===== src/rtl/hyperram_arbiter.sv =====
// hyperram_arbiter: power-up/CR0 init sequencer and round-robin two-master arbiter for a HyperRAM controller
module hyperram_arbiter #(
  parameter logic [15:0] INIT_WAIT  = 16'd60000,
  parameter logic [31:0] CR0_ADDR   = 32'h0000_0800,
  parameter logic [15:0] CR0_VALUE  = 16'h8F1F,
  parameter logic [2:0]  LATENCY    = 3'd7,
  parameter logic [7:0]  GAP_CYCLES = 8'd8,
  parameter logic [15:0] TIMEOUT    = 16'd4096
) (
  input  logic        clk,
  input  logic        rst_n,
  input  logic        m0_req,
  input  logic [1:0]  m0_mode,
  input  logic [31:0] m0_num_words,
  input  logic [31:0] m0_addr,
  input  logic [31:0] m0_wr_data,
  output logic        m0_grant,
  output logic        m0_wr_data_next,
  output logic [31:0] m0_rd_data,
  output logic        m0_rd_valid,
  output logic        m0_done,
  input  logic        m1_req,
  input  logic [1:0]  m1_mode,
  input  logic [31:0] m1_num_words,
  input  logic [31:0] m1_addr,
  input  logic [31:0] m1_wr_data,
  output logic        m1_grant,
  output logic        m1_wr_data_next,
  output logic [31:0] m1_rd_data,
  output logic        m1_rd_valid,
  output logic        m1_done,
  output logic        ctrl_cs,
  output logic [1:0]  ctrl_mode,
  output logic [31:0] ctrl_num_words,
  output logic [2:0]  ctrl_latency,
  output logic [31:0] ctrl_addr_in,
  output logic [31:0] ctrl_wr_data_in,
  input  logic        ctrl_wr_data_next,
  input  logic [31:0] ctrl_rd_data_out,
  input  logic        ctrl_rd_data_valid,
  output logic        init_done,
  output logic        timeout_err
);
  typedef enum logic [2:0] {PWR_WAIT, CFG_ISSUE, IDLE, ISSUE, RUN, GAP} state_t;
  state_t state, state_n;
  logic [15:0] cnt;
  logic [31:0] beat, nw;
  logic last_m1, err_q, pick0, hit, tmo, fin, strobe;
  assign ctrl_latency = LATENCY;
  assign ctrl_cs = state == CFG_ISSUE || state == ISSUE;
  assign strobe = ctrl_mode[0] ? ctrl_rd_data_valid : ctrl_wr_data_next;
  assign hit = state == RUN && beat == ctrl_num_words;
  assign tmo = state == RUN && !hit && cnt == TIMEOUT;
  assign fin = hit || tmo;
  assign pick0 = m0_req && (!m1_req || last_m1);
  assign nw = pick0 ? m0_num_words : m1_num_words;
  assign timeout_err = err_q || tmo;
  assign m0_done = fin && m0_grant;
  assign m1_done = fin && m1_grant;
  assign m0_wr_data_next = ctrl_wr_data_next && m0_grant;
  assign m1_wr_data_next = ctrl_wr_data_next && m1_grant;
  assign m0_rd_valid = ctrl_rd_data_valid && m0_grant;
  assign m1_rd_valid = ctrl_rd_data_valid && m1_grant;
  assign m0_rd_data = ctrl_rd_data_out;
  assign m1_rd_data = ctrl_rd_data_out;
  assign ctrl_wr_data_in = (!init_done && state != PWR_WAIT) ? {16'h0, CR0_VALUE} :
                           m0_grant ? m0_wr_data : m1_grant ? m1_wr_data : 32'h0;
  always_comb begin
    state_n = state;
    case (state)
      PWR_WAIT:         state_n = cnt == INIT_WAIT - 16'd1 ? CFG_ISSUE : PWR_WAIT;
      CFG_ISSUE, ISSUE: state_n = RUN;
      IDLE:             state_n = (m0_req || m1_req) ? ISSUE : IDLE;
      RUN:              state_n = fin ? GAP : RUN;
      GAP:              state_n = cnt == {8'h0, GAP_CYCLES} - 16'd1 ? (init_done ? IDLE : CFG_ISSUE) : GAP;
      default:          state_n = PWR_WAIT;
    endcase
  end
  always_ff @(posedge clk or negedge rst_n) begin
    if (!rst_n) begin
      state          <= PWR_WAIT;
      cnt            <= '0;
      beat           <= '0;
      last_m1        <= 1'b1;
      err_q          <= 1'b0;
      init_done      <= 1'b0;
      m0_grant       <= 1'b0;
      m1_grant       <= 1'b0;
      ctrl_mode      <= '0;
      ctrl_addr_in   <= '0;
      ctrl_num_words <= '0;
    end else begin
      state <= state_n;
      cnt   <= (state_n != state) ? '0 : cnt + 16'd1;
      beat  <= (state != RUN) ? '0 : beat + {31'h0, strobe};
      if (tmo) err_q <= 1'b1;
      if (hit && !init_done) init_done <= 1'b1;
      if (fin) begin
        m0_grant <= 1'b0;
        m1_grant <= 1'b0;
      end
      if (state == PWR_WAIT && state_n == CFG_ISSUE) begin
        ctrl_mode      <= 2'b10;
        ctrl_addr_in   <= CR0_ADDR;
        ctrl_num_words <= 32'd1;
      end
      if (state == IDLE && state_n == ISSUE) begin
        m0_grant       <= pick0;
        m1_grant       <= !pick0;
        last_m1        <= !pick0;
        ctrl_mode      <= pick0 ? m0_mode : m1_mode;
        ctrl_addr_in   <= pick0 ? m0_addr : m1_addr;
        ctrl_num_words <= (nw == 32'd0) ? 32'd1 : nw;
      end
    end
  end
endmodule


===== config.mk =====
export PLATFORM = asap7
export DESIGN_NAME = hyperram_arbiter
export DESIGN_NICKNAME = d
export VERILOG_FILES = /design/src/rtl/hyperram_arbiter.sv
export SDC_FILE = /design/constraint.sdc
export NUM_CORES = 1
export LEC_CHECK = 0
export BUFFER_PORTS_ARGS = -buffer_cell BUFx2_ASAP7_75t_R
export CAP_MARGIN = 30
export CORE_MARGIN = 1
export CORE_UTILIZATION = 53
export CORNER = BC
export DETAILED_ROUTE_END_ITERATION = 16
export PLACE_DENSITY = 0.95
export SYNTH_ARGS = -nofsm -noshare
export SYNTH_HDL_FRONTEND = slang
export SYNTH_SLANG_ARGS = --single-unit

===== constraint.sdc =====
# times in ps, capacitances in fF
create_clock -name clk -period 830 [get_ports clk]
set_input_delay 249 -clock clk [delete_from_list [all_inputs] [get_ports clk]]
set_output_delay 249 -clock clk [all_outputs]
set_load 1 [all_outputs]

==> impl_metrics.py, run 1 <==
metrics = {
    "global_route": {
        "grt_pass1_vias": 8852,
        "grt_max_degree": 66,
        "grt_pass1_wl_mm": 4.71,
        "grt_overflow": 0,
        "track_usage_pct": 13.3,
    },
    "synth": {
        "ys_types": 30,
        "ys_warn_count": 1,
        "synthArstFlopShare_pct": 100,
        "syn-cell-area_sq_um": 113,
        "syn_area_per_cell_sq_um": 0.137,
        "syn_inst": 826,
        "ys_seq_area_share_pct": 41.0,
        "synth_top_cells_by_area": "DFFASRHQNx1 41%, BUFx2 6.9%, AO22x1 6.3%, XOR2x2 5.8%, AND2x2 5.8%",
        "ys_seq_elements": 122,
        "synth.top_cell.area_share_pct": 41.0,
        "synth_top_area_cell": "DFFASRHQNx1",
        "synth-main-ff-cell": "DFFASRHQNx1",
    },
    "cts": {
        "hold_buffers": 0,
        "cts-buffers-inserted": 17,
        "cts_setup_buffers": 0,
        "htreeDepth": 4,
        "tritoncts": "built",
        "clk_latency_ps": 63,
        "cts_buffer_depth": 2,
        "clkSinkCount": 122,
        "clkSlewWorstSetupHoldPaths_ps": 11,
        "cts_root_buf": "BUFx4",
        "cts.repair.resized": 0,
    },
    "worst_setup_path": {
        "max_stage_delay_ps": 85,
        "r2r_end": "cnt[1]",
        "path_cells": "INVx1 -> AND3x1 -> AND3x1 -> INVx1 -> AND2x2 -> NOR2x1 -> BUFx2",
        "critPathCaptureType": "output pin",
        "crit_family": "simple AND/OR/NAND/NOR gates",
        "cp-start-kind": "register",
        "crit_cells": 7,
        "reg2reg_depth": 6,
        "crit_fanout": 33,
        "critPathBufInv": 3,
        "ff2ff_setup_slack_ps": 482,
        "crit_start": "state[2]",
        "crit_required_ps": 581,
        "timing.rr.start": "state[1]",
        "crit_type": "reg2out",
        "timing.critical_path.to": "m0_done",
        "worstPathArrival_ps": 316,
        "slowest_stage": "AND3x1",
    },
    "route": {
        "routedLengthm2_um": 905,
        "drt_iter0_drc": 304,
        "first_pass_iters": 4,
        "postRouteAntennaNets": 0,
        "vias": 9744,
        "wire_per_inst_um": 2.43,
        "post-route-drc-count": 0,
        "route.m3.wl_mm": 1.49,
        "dr_wl_m4_um": 531,
        "routed_wl_mm": 3.14,
        "via_per_inst": 7.54,
    },
    "final_layout": {
        "layout.nets": 1408,
        "layout_common_cells": "311 x BUFx2, 125 x TIEHIx1, 122 x DFFASRHQNx1, 86 x INVx1, 75 x AND2x2",
        "fin_util_pct": 68.3,
        "num-fill-cells": 880,
        "synthToLayoutAreaGrowth_pct": 25.7,
        "final_common_cell": "BUFx2",
        "layout-drive-gt1-share_pct": 41.8,
        "n_antenna_cell": 0,
        "fin_cells": 1293,
    },
    "timing": {
        "rsz0062_at_grt": "no",
        "max_slew_margin_pct": 44.0,
        "fin_setup_tns_ps": 0,
        "finalSetupViolations": 0,
        "worst_pin_slew_ps": 179,
        "whs_ps": 43.8,
        "max_freq_mhz": 1770,
        "period_share_pct": 68.1,
        "fin_worst_skew_ps": 4.25,
        "finalCriticalPeriod_ps": 565,
        "report.final.slew_viol_count": 0,
        "hold_viol_final": 0,
    },
    "placed_design": {
        "port_buffers": 310,
        "placed_cells": 1260,
        "gp_congestion": 0.627,
        "dpl.hpwl_mm": 2.43,
    },
    "floorplanning": {
        "dieHeight_um": 16.6,
        "dieWidth_um": 16.6,
        "die-area_sq_um": 275,
        "coreArea_sq_um": 208,
        "ios": 410,
        "fp-row-count": 53,
        "initial_utilization_pct": 54.3,
    },
    "run": {
        "cap_violations": 0,
    },
    "pwr": {
        "p_total_mw": 0.742,
        "leakage_nw": 78.1,
        "ir_drop_v": 0.00172,
        "p_per_area_nw_per_um2": 5230,
    },
    "min_path": {
        "holdPathStages": 1,
        "hold_class": "reg2reg",
    },
    "outcome": {
        "status": "complete, no violations",
    },
}
==> cells by family after synthesis <==
logic type / after synthesis / synth area share [%]
other: 1 / 0.0387
AOI/OAI and AO/OA: 178 / 19.1
xor gates and xnor gates: 44 / 6.25
and+or+nand+nor: 288 / 23.4
DFF: 122 / 41.0
buffers and inverters: 193 / 10.2
==> sequential cells by signal (all words and copies together) (netlist names) <==
| register | flops |
|---|---|
| beat | 32 |
| cnt | 16 |
| ctrl_addr_in | 32 |
| ctrl_mode | 2 |
| ctrl_num_words | 32 |
| err_q | 1 |
| init_done | 1 |
| last_m1 | 1 |
| m0_grant | 1 |
| m1_grant | 1 |
| state | 3 |
==> routing by layer <==
layer / global-route usage (%) / part of all wire (%) / up-vias
M7: 0 / 0 / -
M6: 0.500 / 0.35 / 0
M5: 5.30 / 6.4 / 45
M4: 5.15 / 17 / 247
M3: 26.0 / 47 / 1118
M2: 28.6 / 29 / 4951
M1: - / - / 3383
==> through the flow <==
stage	setup WS (ps)	instance area (sq um)
after floorplan	302	118
after global placement	274	136
after detailed placement	274	136
after CTS	262	142
after global routing	251	142
final	265	142
==> cells in the mapped netlist (3+ instances only) <==
cell type,instances
XOR2x2,41
OR5x1,13
AND3x1,41
OAI21x1,12
NOR2x1,43
AND4x1,5
AOI21x1,4
BUFx2,107
XNOR2x2,3
OA211x2,6
AO22x1,54
OR3x1,29
OA21x2,6
INVx1,86
AO221x1,43
DFFASRHQNx1,122
AO21x1,48
NAND2x1,27
OR2x2,18
OR4x1,32
AND2x2,75
==> cell type report <==
cell class	instances	area, sq um	area share, %
timing repair buffer	312	23.0	16.2
clock buffer	24	4.56	3.22
tap	106	3.09	2.18
clock inverter	8	0.685	0.483
multi-input combinational	510	55.1	38.8
sequential	122	46.2	32.6
inverter	86	3.76	2.65
tie	125	5.47	3.85
==> power by group <==
group / total [mW] / switching [mW] / internal, mW
clock: 0.255 / 0.0978 / 0.157
combinational: 0.251 / 0.119 / 0.132
sequential: 0.236 / 0.0307 / 0.206
==> worst min path at each step <==
stage                     startpoint         to  slack [ps]
after CTS                  init_done  init_done          42
after global placement     init_done  init_done          41
final                      init_done  init_done          44
after detailed placement   init_done  init_done          42
after floorplan            init_done  init_done          40
after global routing       init_done  init_done          43
Power figures use the tool's default switching activity.
==> run 2: changes to the inputs <==
--- a/config.mk
+++ b/config.mk
@@ -5,13 +5,14 @@
 export SDC_FILE = /design/constraint.sdc
 export NUM_CORES = 1
 export LEC_CHECK = 0
+export ABC_AREA = 1
 export BUFFER_PORTS_ARGS = -buffer_cell BUFx2_ASAP7_75t_R
 export CAP_MARGIN = 30
 export CORE_MARGIN = 1
-export CORE_UTILIZATION = 53
+export CORE_UTILIZATION = 46
 export CORNER = BC
 export DETAILED_ROUTE_END_ITERATION = 16
-export PLACE_DENSITY = 0.95
+export PLACE_DENSITY = 0.88
 export SYNTH_ARGS = -nofsm -noshare
 export SYNTH_HDL_FRONTEND = slang
 export SYNTH_SLANG_ARGS = --single-unit
==> constraint.sdc (replaced) <==
# times in ps, capacitances in fF
create_clock -name clk -period 470 [get_ports clk]
set_input_delay 141 -clock clk [delete_from_list [all_inputs] [get_ports clk]]
set_output_delay 141 -clock clk [all_outputs]
set_load 1 [all_outputs]
==> impl_metrics.py, run 2 <==
metrics = {
    "outcome": {
        "status": "complete, no violations",
    },
    "synth": {
        "synth_most_common_cell": "INVx1",
        "syn_area_per_cell_sq_um": 0.133,
        "syn-cell-area_sq_um": 124,
        "synth_commonest_cells": "125 x INVx1, 122 x DFFASRHQNx1, 106 x BUFx2",
        "ys_seq_area_share_pct": 37.2,
        "synth.top_cell.area_share_pct": 37.2,
        "syn_inst": 933,
        "ys_seq_elements": 122,
        "ys_types": 33,
        "synth_top_cells_by_area": "DFFASRHQNx1 37%, BUFx2 6.2%, NOR2x1 5.9%, AO221x1 5.2%, XOR2x2 4.9%",
        "synthArstFlopShare_pct": 100,
        "ys_warn_count": 1,
        "synth_top_area_cell": "DFFASRHQNx1",
        "synth-main-ff-cell": "DFFASRHQNx1",
    },
    "final_layout": {
        "reg_top3": "beat: 32 flops, ctrl_addr_in: 32 flops, ctrl_num_words: 32 flops",
        "synthToLayoutAreaGrowth_pct": 25.6,
        "layout_common_cells": "309 x BUFx2, 125 x INVx1, 125 x TIEHIx1, 122 x DFFASRHQNx1, 84 x NOR2x1",
        "seqCellArea_sq_um": 46.2,
        "final_common_cell": "BUFx2",
        "layout-drive-gt1-share_pct": 38.8,
        "n_antenna_cell": 0,
        "design_area_sq_um": 156,
        "multi_input_area_sq_um": 64.2,
        "num-fill-cells": 1269,
        "layout.nets": 1524,
    },
    "pwr": {
        "leakage_nw": 89.2,
        "p_per_area_nw_per_um2": 5700,
        "ir_drop_v": 0.00332,
    },
    "global_route": {
        "grt_pass1_wl_mm": 4.95,
        "grt_max_degree": 65,
        "grt_overflow": 0,
        "track_usage_pct": 11.3,
        "grt_pass1_vias": 9423,
    },
    "run": {
        "cap_violations": 0,
    },
    "min_path": {
        "holdPathStages": 1,
        "hold_class": "reg2reg",
    },
    "worst_setup_path": {
        "max_stage_delay_ps": 61,
        "cp-start-kind": "register",
        "crit_required_ps": 329,
        "path_cells": "INVx1 -> BUFx3 -> NOR2x1 -> AO22x1 -> OA21x2 -> BUFx2",
        "reg2reg_depth": 7,
        "crit_cells": 6,
        "worstPathArrival_ps": 304,
        "crit_type": "reg2out",
        "crit_fanout": 34,
        "critPathCaptureType": "output pin",
        "crit_family": "flip-flops",
        "critPathBufInv": 3,
        "slowest_stage": "DFFASRHQNx1",
    },
    "cts": {
        "cts.repair.resized": 0,
        "clkSinkCount": 122,
        "cts_buffer_depth": 2,
        "clkSlewWorstSetupHoldPaths_ps": 13,
        "htreeDepth": 4,
        "cts-buffers-inserted": 17,
        "hold_buffers": 0,
        "cts_setup_buffers": 0,
        "cts_root_buf": "BUFx4",
        "tritoncts": "built",
        "clk_latency_ps": 63,
    },
    "route": {
        "vias": 10100,
        "via_per_inst": 7.10,
        "first_pass_iters": 4,
        "drt_iter0_drc": 238,
        "wire_per_inst_um": 2.27,
        "post-route-drc-count": 0,
        "routed_wl_mm": 3.23,
        "postRouteAntennaNets": 0,
    },
    "floorplanning": {
        "die-area_sq_um": 340,
        "coreArea_sq_um": 266,
        "initial_utilization_pct": 46.8,
        "dieHeight_um": 18.4,
        "fp-row-count": 60,
        "dieWidth_um": 18.4,
        "ios": 410,
    },
    "placed_design": {
        "gp_congestion": 0.585,
        "dpl.hpwl_mm": 2.61,
        "port_buffers": 310,
        "place_area_sq_um": 149,
    },
    "timing": {
        "report.final.slew_viol_count": 0,
        "fin_setup_tns_ps": 0,
        "finalCriticalPeriod_ps": 445,
        "max_freq_mhz": 2250,
        "finalSetupViolations": 0,
        "max_slew_margin_pct": 51.6,
        "worst_pin_slew_ps": 155,
        "hold_viol_final": 0,
        "rsz0062_at_grt": "no",
        "period_share_pct": 94.7,
        "fin_worst_skew_ps": 4.72,
    },
}
## run 2: cell types whose count changed after synthesis, moves of 14 or more
cell | before | now
AND2x2 | 75 | 50
AO21x1 | 48 | 32
AO22x1 | 54 | 22
INVx1 | 86 | 125
NAND2x1 | 27 | 45
NOR2x1 | 43 | 84
OA21x2 | 6 | 35
OAI21x1 | 12 | 46
OAI22x1 | 0 | 32
OR2x2 | 18 | 4
OR3x1 | 29 | 3
OR4x1 | 32 | 8
## run 2: cell families (layout without fill, tap and decap cells)
group                     count (synthesis)  after routing  synth area share [%]
AOI/OAI and AO/OA                       233            233                  22.9
xor gates and xnor gates                 51             51                  6.58
buffers and inverters                   239            485                  11.2
DFF                                     122            122                  37.2
other                                     1            125                0.0351
and+or+nand+nor                         287            287                  22.2
## run 2: area by class of cell
class	instances	share of cell area (%)
multi-input cells	571	41.1
clock inverters	15	2.29
flip-flops and latches	122	29.6
tie cells	125	3.50
well taps	120	2.24
clock buffers	17	2.16
inverters	129	3.65
repair buffers	324	15.5
## run 2: final timing paths
path | startpoint | to | slack (ps)
worst min register to register | ctrl_addr_in[11] | ctrl_addr_in[11] | 39
min in group asynchronous | rst_n | beat[16] | 74
max in group asynchronous | rst_n | state[2] | 309
worst max-delay path | m0_grant | ctrl_wr_data_in[23] | 25
worst max register to register | state[0] | ctrl_num_words[0] | 158
worst min-delay path | ctrl_addr_in[11] | ctrl_addr_in[11] | 39
## run 2: layer usage
layer | vias up | wire length [um] | part of all wire, % | GRT usage, %
M7 | - | 0 | 0 | 0
M6 | 0 | 4 | 0.12 | 0.217
M5 | 42 | 136 | 4.2 | 3.37
M4 | 189 | 515 | 16 | 5.84
M3 | 884 | 1500 | 46 | 21.6
M2 | 5317 | 1080 | 33 | 24.7
M1 | 3673 | - | - | -
## run 2: metrics by stage
stage	cells	util [%]	worst slack, ps	hold WS, ps	power (mW)
5_1_grt	1423	58.8	8.70	39.5	0.914
3_5_place_dp	1390	56.0	52.0	38.2	0.451
3_3_place_gp	1390	56.0	57.5	38.1	0.449
4_1_cts	1422	58.6	24.2	38.9	0.890
2_1_floorplan	1057	-	146	36.9	0.408
6_report	1423	58.8	25.1	38.6	0.891
## run 2: worst reg2reg max path: cells and delay by family (launching register included)
| family | cells | stage delay, ps |
|---|---|---|
| simple gates | 2 | 109 |
| buf+inv | 2 | 91 |
| flops | 1 | 58 |
| compound gates | 3 | 38 |
## run 2: power breakdown
group          internal [mW]  switching (mW)
combinational         0.0744          0.0766
sequential             0.278          0.0186
clock                  0.230           0.213
==> run 3: changes to the inputs <==
--- a/config.mk
+++ b/config.mk
@@ -9,10 +9,10 @@
 export BUFFER_PORTS_ARGS = -buffer_cell BUFx2_ASAP7_75t_R
 export CAP_MARGIN = 30
 export CORE_MARGIN = 1
-export CORE_UTILIZATION = 46
+export CORE_UTILIZATION = 50
 export CORNER = BC
 export DETAILED_ROUTE_END_ITERATION = 16
-export PLACE_DENSITY = 0.88
+export PLACE_DENSITY = 0.9
 export SYNTH_ARGS = -nofsm -noshare
 export SYNTH_HDL_FRONTEND = slang
 export SYNTH_SLANG_ARGS = --single-unit
==> constraint.sdc (replaced) <==
# times in ps, capacitances in fF
create_clock -name clk -period 502 [get_ports clk]
set_input_delay 150.6 -clock clk [delete_from_list [all_inputs] [get_ports clk]]
set_output_delay 150.6 -clock clk [all_outputs]
set_load 1 [all_outputs]
==> impl_metrics.py, run 3 (synthesis gave the netlist of run 2 again) <==
metrics = {
    "route": {
        "postRouteAntennaNets": 0,
        "wire_per_inst_um": 2.28,
        "route.m3.wl_mm": 1.53,
        "via_per_inst": 7.27,
        "routedLengthm2_mm": 1.08,
        "first_pass_iters": 4,
        "drt_iter0_drc": 262,
        "routed_wl_mm": 3.23,
        "post-route-drc-count": 0,
        "dr_wl_m4_um": 487,
        "vias": 10300,
    },
    "cts": {
        "clkSlewWorstSetupHoldPaths_ps": 13,
        "cts_root_buf": "BUFx4",
        "cts_setup_buffers": 0,
        "tritoncts": "built",
        "hold_buffers": 0,
        "cts.repair.resized": 0,
        "cts_buffer_depth": 2,
        "clkSinkCount": 122,
        "cts-buffers-inserted": 17,
        "htreeDepth": 4,
        "clk_latency_ps": 64,
    },
    "pwr": {
        "ir_drop_v": 0.00255,
        "p_per_area_nw_per_um2": 5290,
        "leakage_nw": 88.7,
    },
    "timing": {
        "finalCriticalPeriod_ps": 450,
        "max_freq_mhz": 2220,
        "max_slew_margin_pct": 50.9,
        "fin_worst_skew_ps": 6.74,
        "hold_viol_final": 0,
        "report.final.slew_viol_count": 0,
        "rsz0062_at_grt": "no",
        "fin_setup_tns_ps": 0,
        "period_share_pct": 89.7,
        "finalSetupViolations": 0,
        "worst_pin_slew_ps": 157,
    },
    "floorplanning": {
        "dieWidth_um": 17.8,
        "dieHeight_um": 17.8,
        "coreArea_sq_um": 246,
        "fp-row-count": 58,
        "die-area_sq_um": 316,
        "initial_utilization_pct": 50.6,
        "ios": 410,
    },
    "worst_setup_path": {
        "critPathBufInv": 3,
        "crit_required_ps": 351,
        "reg2reg_depth": 7,
        "crit_cells": 6,
        "timing.critical_path.to": "ctrl_wr_data_in[25]",
        "worstPathArrival_ps": 299,
        "crit_fanout": 34,
        "timing.rr.start": "state[0]",
        "r2r_end": "ctrl_num_words[19]",
        "critPathCaptureType": "output pin",
        "path_cells": "INVx1 -> BUFx3 -> NOR2x1 -> AO22x1 -> OA21x2 -> BUFx2",
        "cp-start-kind": "register",
        "crit_family": "flip-flops",
        "ff2ff_setup_slack_ps": 175,
        "crit_start": "m0_grant",
        "crit_type": "reg2out",
        "max_stage_delay_ps": 60,
        "slowest_stage": "DFFASRHQNx1",
    },
    "final_layout": {
        "n_antenna_cell": 0,
        "fin_cells": 1417,
        "synthToLayoutAreaGrowth_pct": 24.8,
        "layout.nets": 1522,
        "layout_common_cells": "309 x BUFx2, 125 x INVx1, 125 x TIEHIx1, 122 x DFFASRHQNx1, 84 x NOR2x1",
        "fin_util_pct": 63.1,
        "reg_top3": "beat: 32 flops, ctrl_addr_in: 32 flops, ctrl_num_words: 32 flops",
        "final_common_cell": "BUFx2",
        "design_area_sq_um": 155,
        "layout-drive-gt1-share_pct": 38.7,
    },
    "min_path": {
        "hp-start": "err_q",
        "hold_class": "reg2reg",
    },
    "global_route": {
        "track_usage_pct": 12.0,
        "grt_pass1_wl_mm": 4.96,
        "grt_overflow": 0,
        "grt_max_degree": 46,
        "grt_pass1_vias": 9572,
    },
    "outcome": {
        "status": "complete, no violations",
    },
    "placed_design": {
        "placed_cells": 1385,
        "dpl.hpwl_mm": 2.57,
        "gp_congestion": 0.576,
        "place_area_sq_um": 149,
        "port_buffers": 310,
    },
    "run": {
        "cap_violations": 0,
    },
}
[run 3: cell count changes in the layout (fill, tap and decap cells not counted), sizes merged]
cell / change
BUF: -2
CKINVDC: -2
INV: +2
[run 3: metrics by stage]
step                power (mW)  hold WS [ps]  setup WS [ps]
finish                   0.821          39.1           51.9
global route             0.842          40.6           38.4
CTS                      0.820          39.4           51.5
detailed placement       0.423          38.4           72.4
global placement         0.420          38.0           77.4
floorplan                0.382          36.9            168
[run 3: where the power goes]
part | leakage, nW | switching (mW) | internal, mW
sequential | 13.5 | 0.0168 | 0.261
clock | 4.47 | 0.190 | 0.212
combinational | 70.7 | 0.0717 | 0.0694
[run 3: layer usage]
layer / global-route usage, % / part of all wire, % / vias up
M1: - / - / 3669
M2: 26.7 / 33 / 5448
M3: 23.4 / 47 / 953
M4: 5.52 / 15 / 203
M5: 3.39 / 4.1 / 30
M6: 0.175 / 0.093 / 0
M7: 0 / 0 / -
[run 3: how the worst min path moves through the flow]
stage,to,slack [ps],cells after the start
after CTS,ctrl_mode[1],39,1
after floorplan,ctrl_addr_in[11],37,1
after global placement,ctrl_mode[1],38,1
after global routing,ctrl_mode[1],41,1
after detailed placement,ctrl_mode[1],38,1
final,err_q,39,1
[run 3: cell type report]
class / count / area [sq um]
fillers: 1157 / 90.7
repair buffers: 322 / 23.9
multi-input cells: 571 / 64.2
clock inverters: 15 / 3.05
inverters: 129 / 5.70
tie cells: 125 / 5.47
well taps: 116 / 3.38
flip-flops and latches: 122 / 46.2
clock buffers: 17 / 3.37
[run 3: worst reg2reg max path, stage by stage, from the launching register on]
cell and delay, ps:
DFFASRHQNx1 57, AND3x1 71, AND3x1 38, AOI21x1 12, BUFx3 29, INVx1 31, BUFx3 50, OAI22x1 30
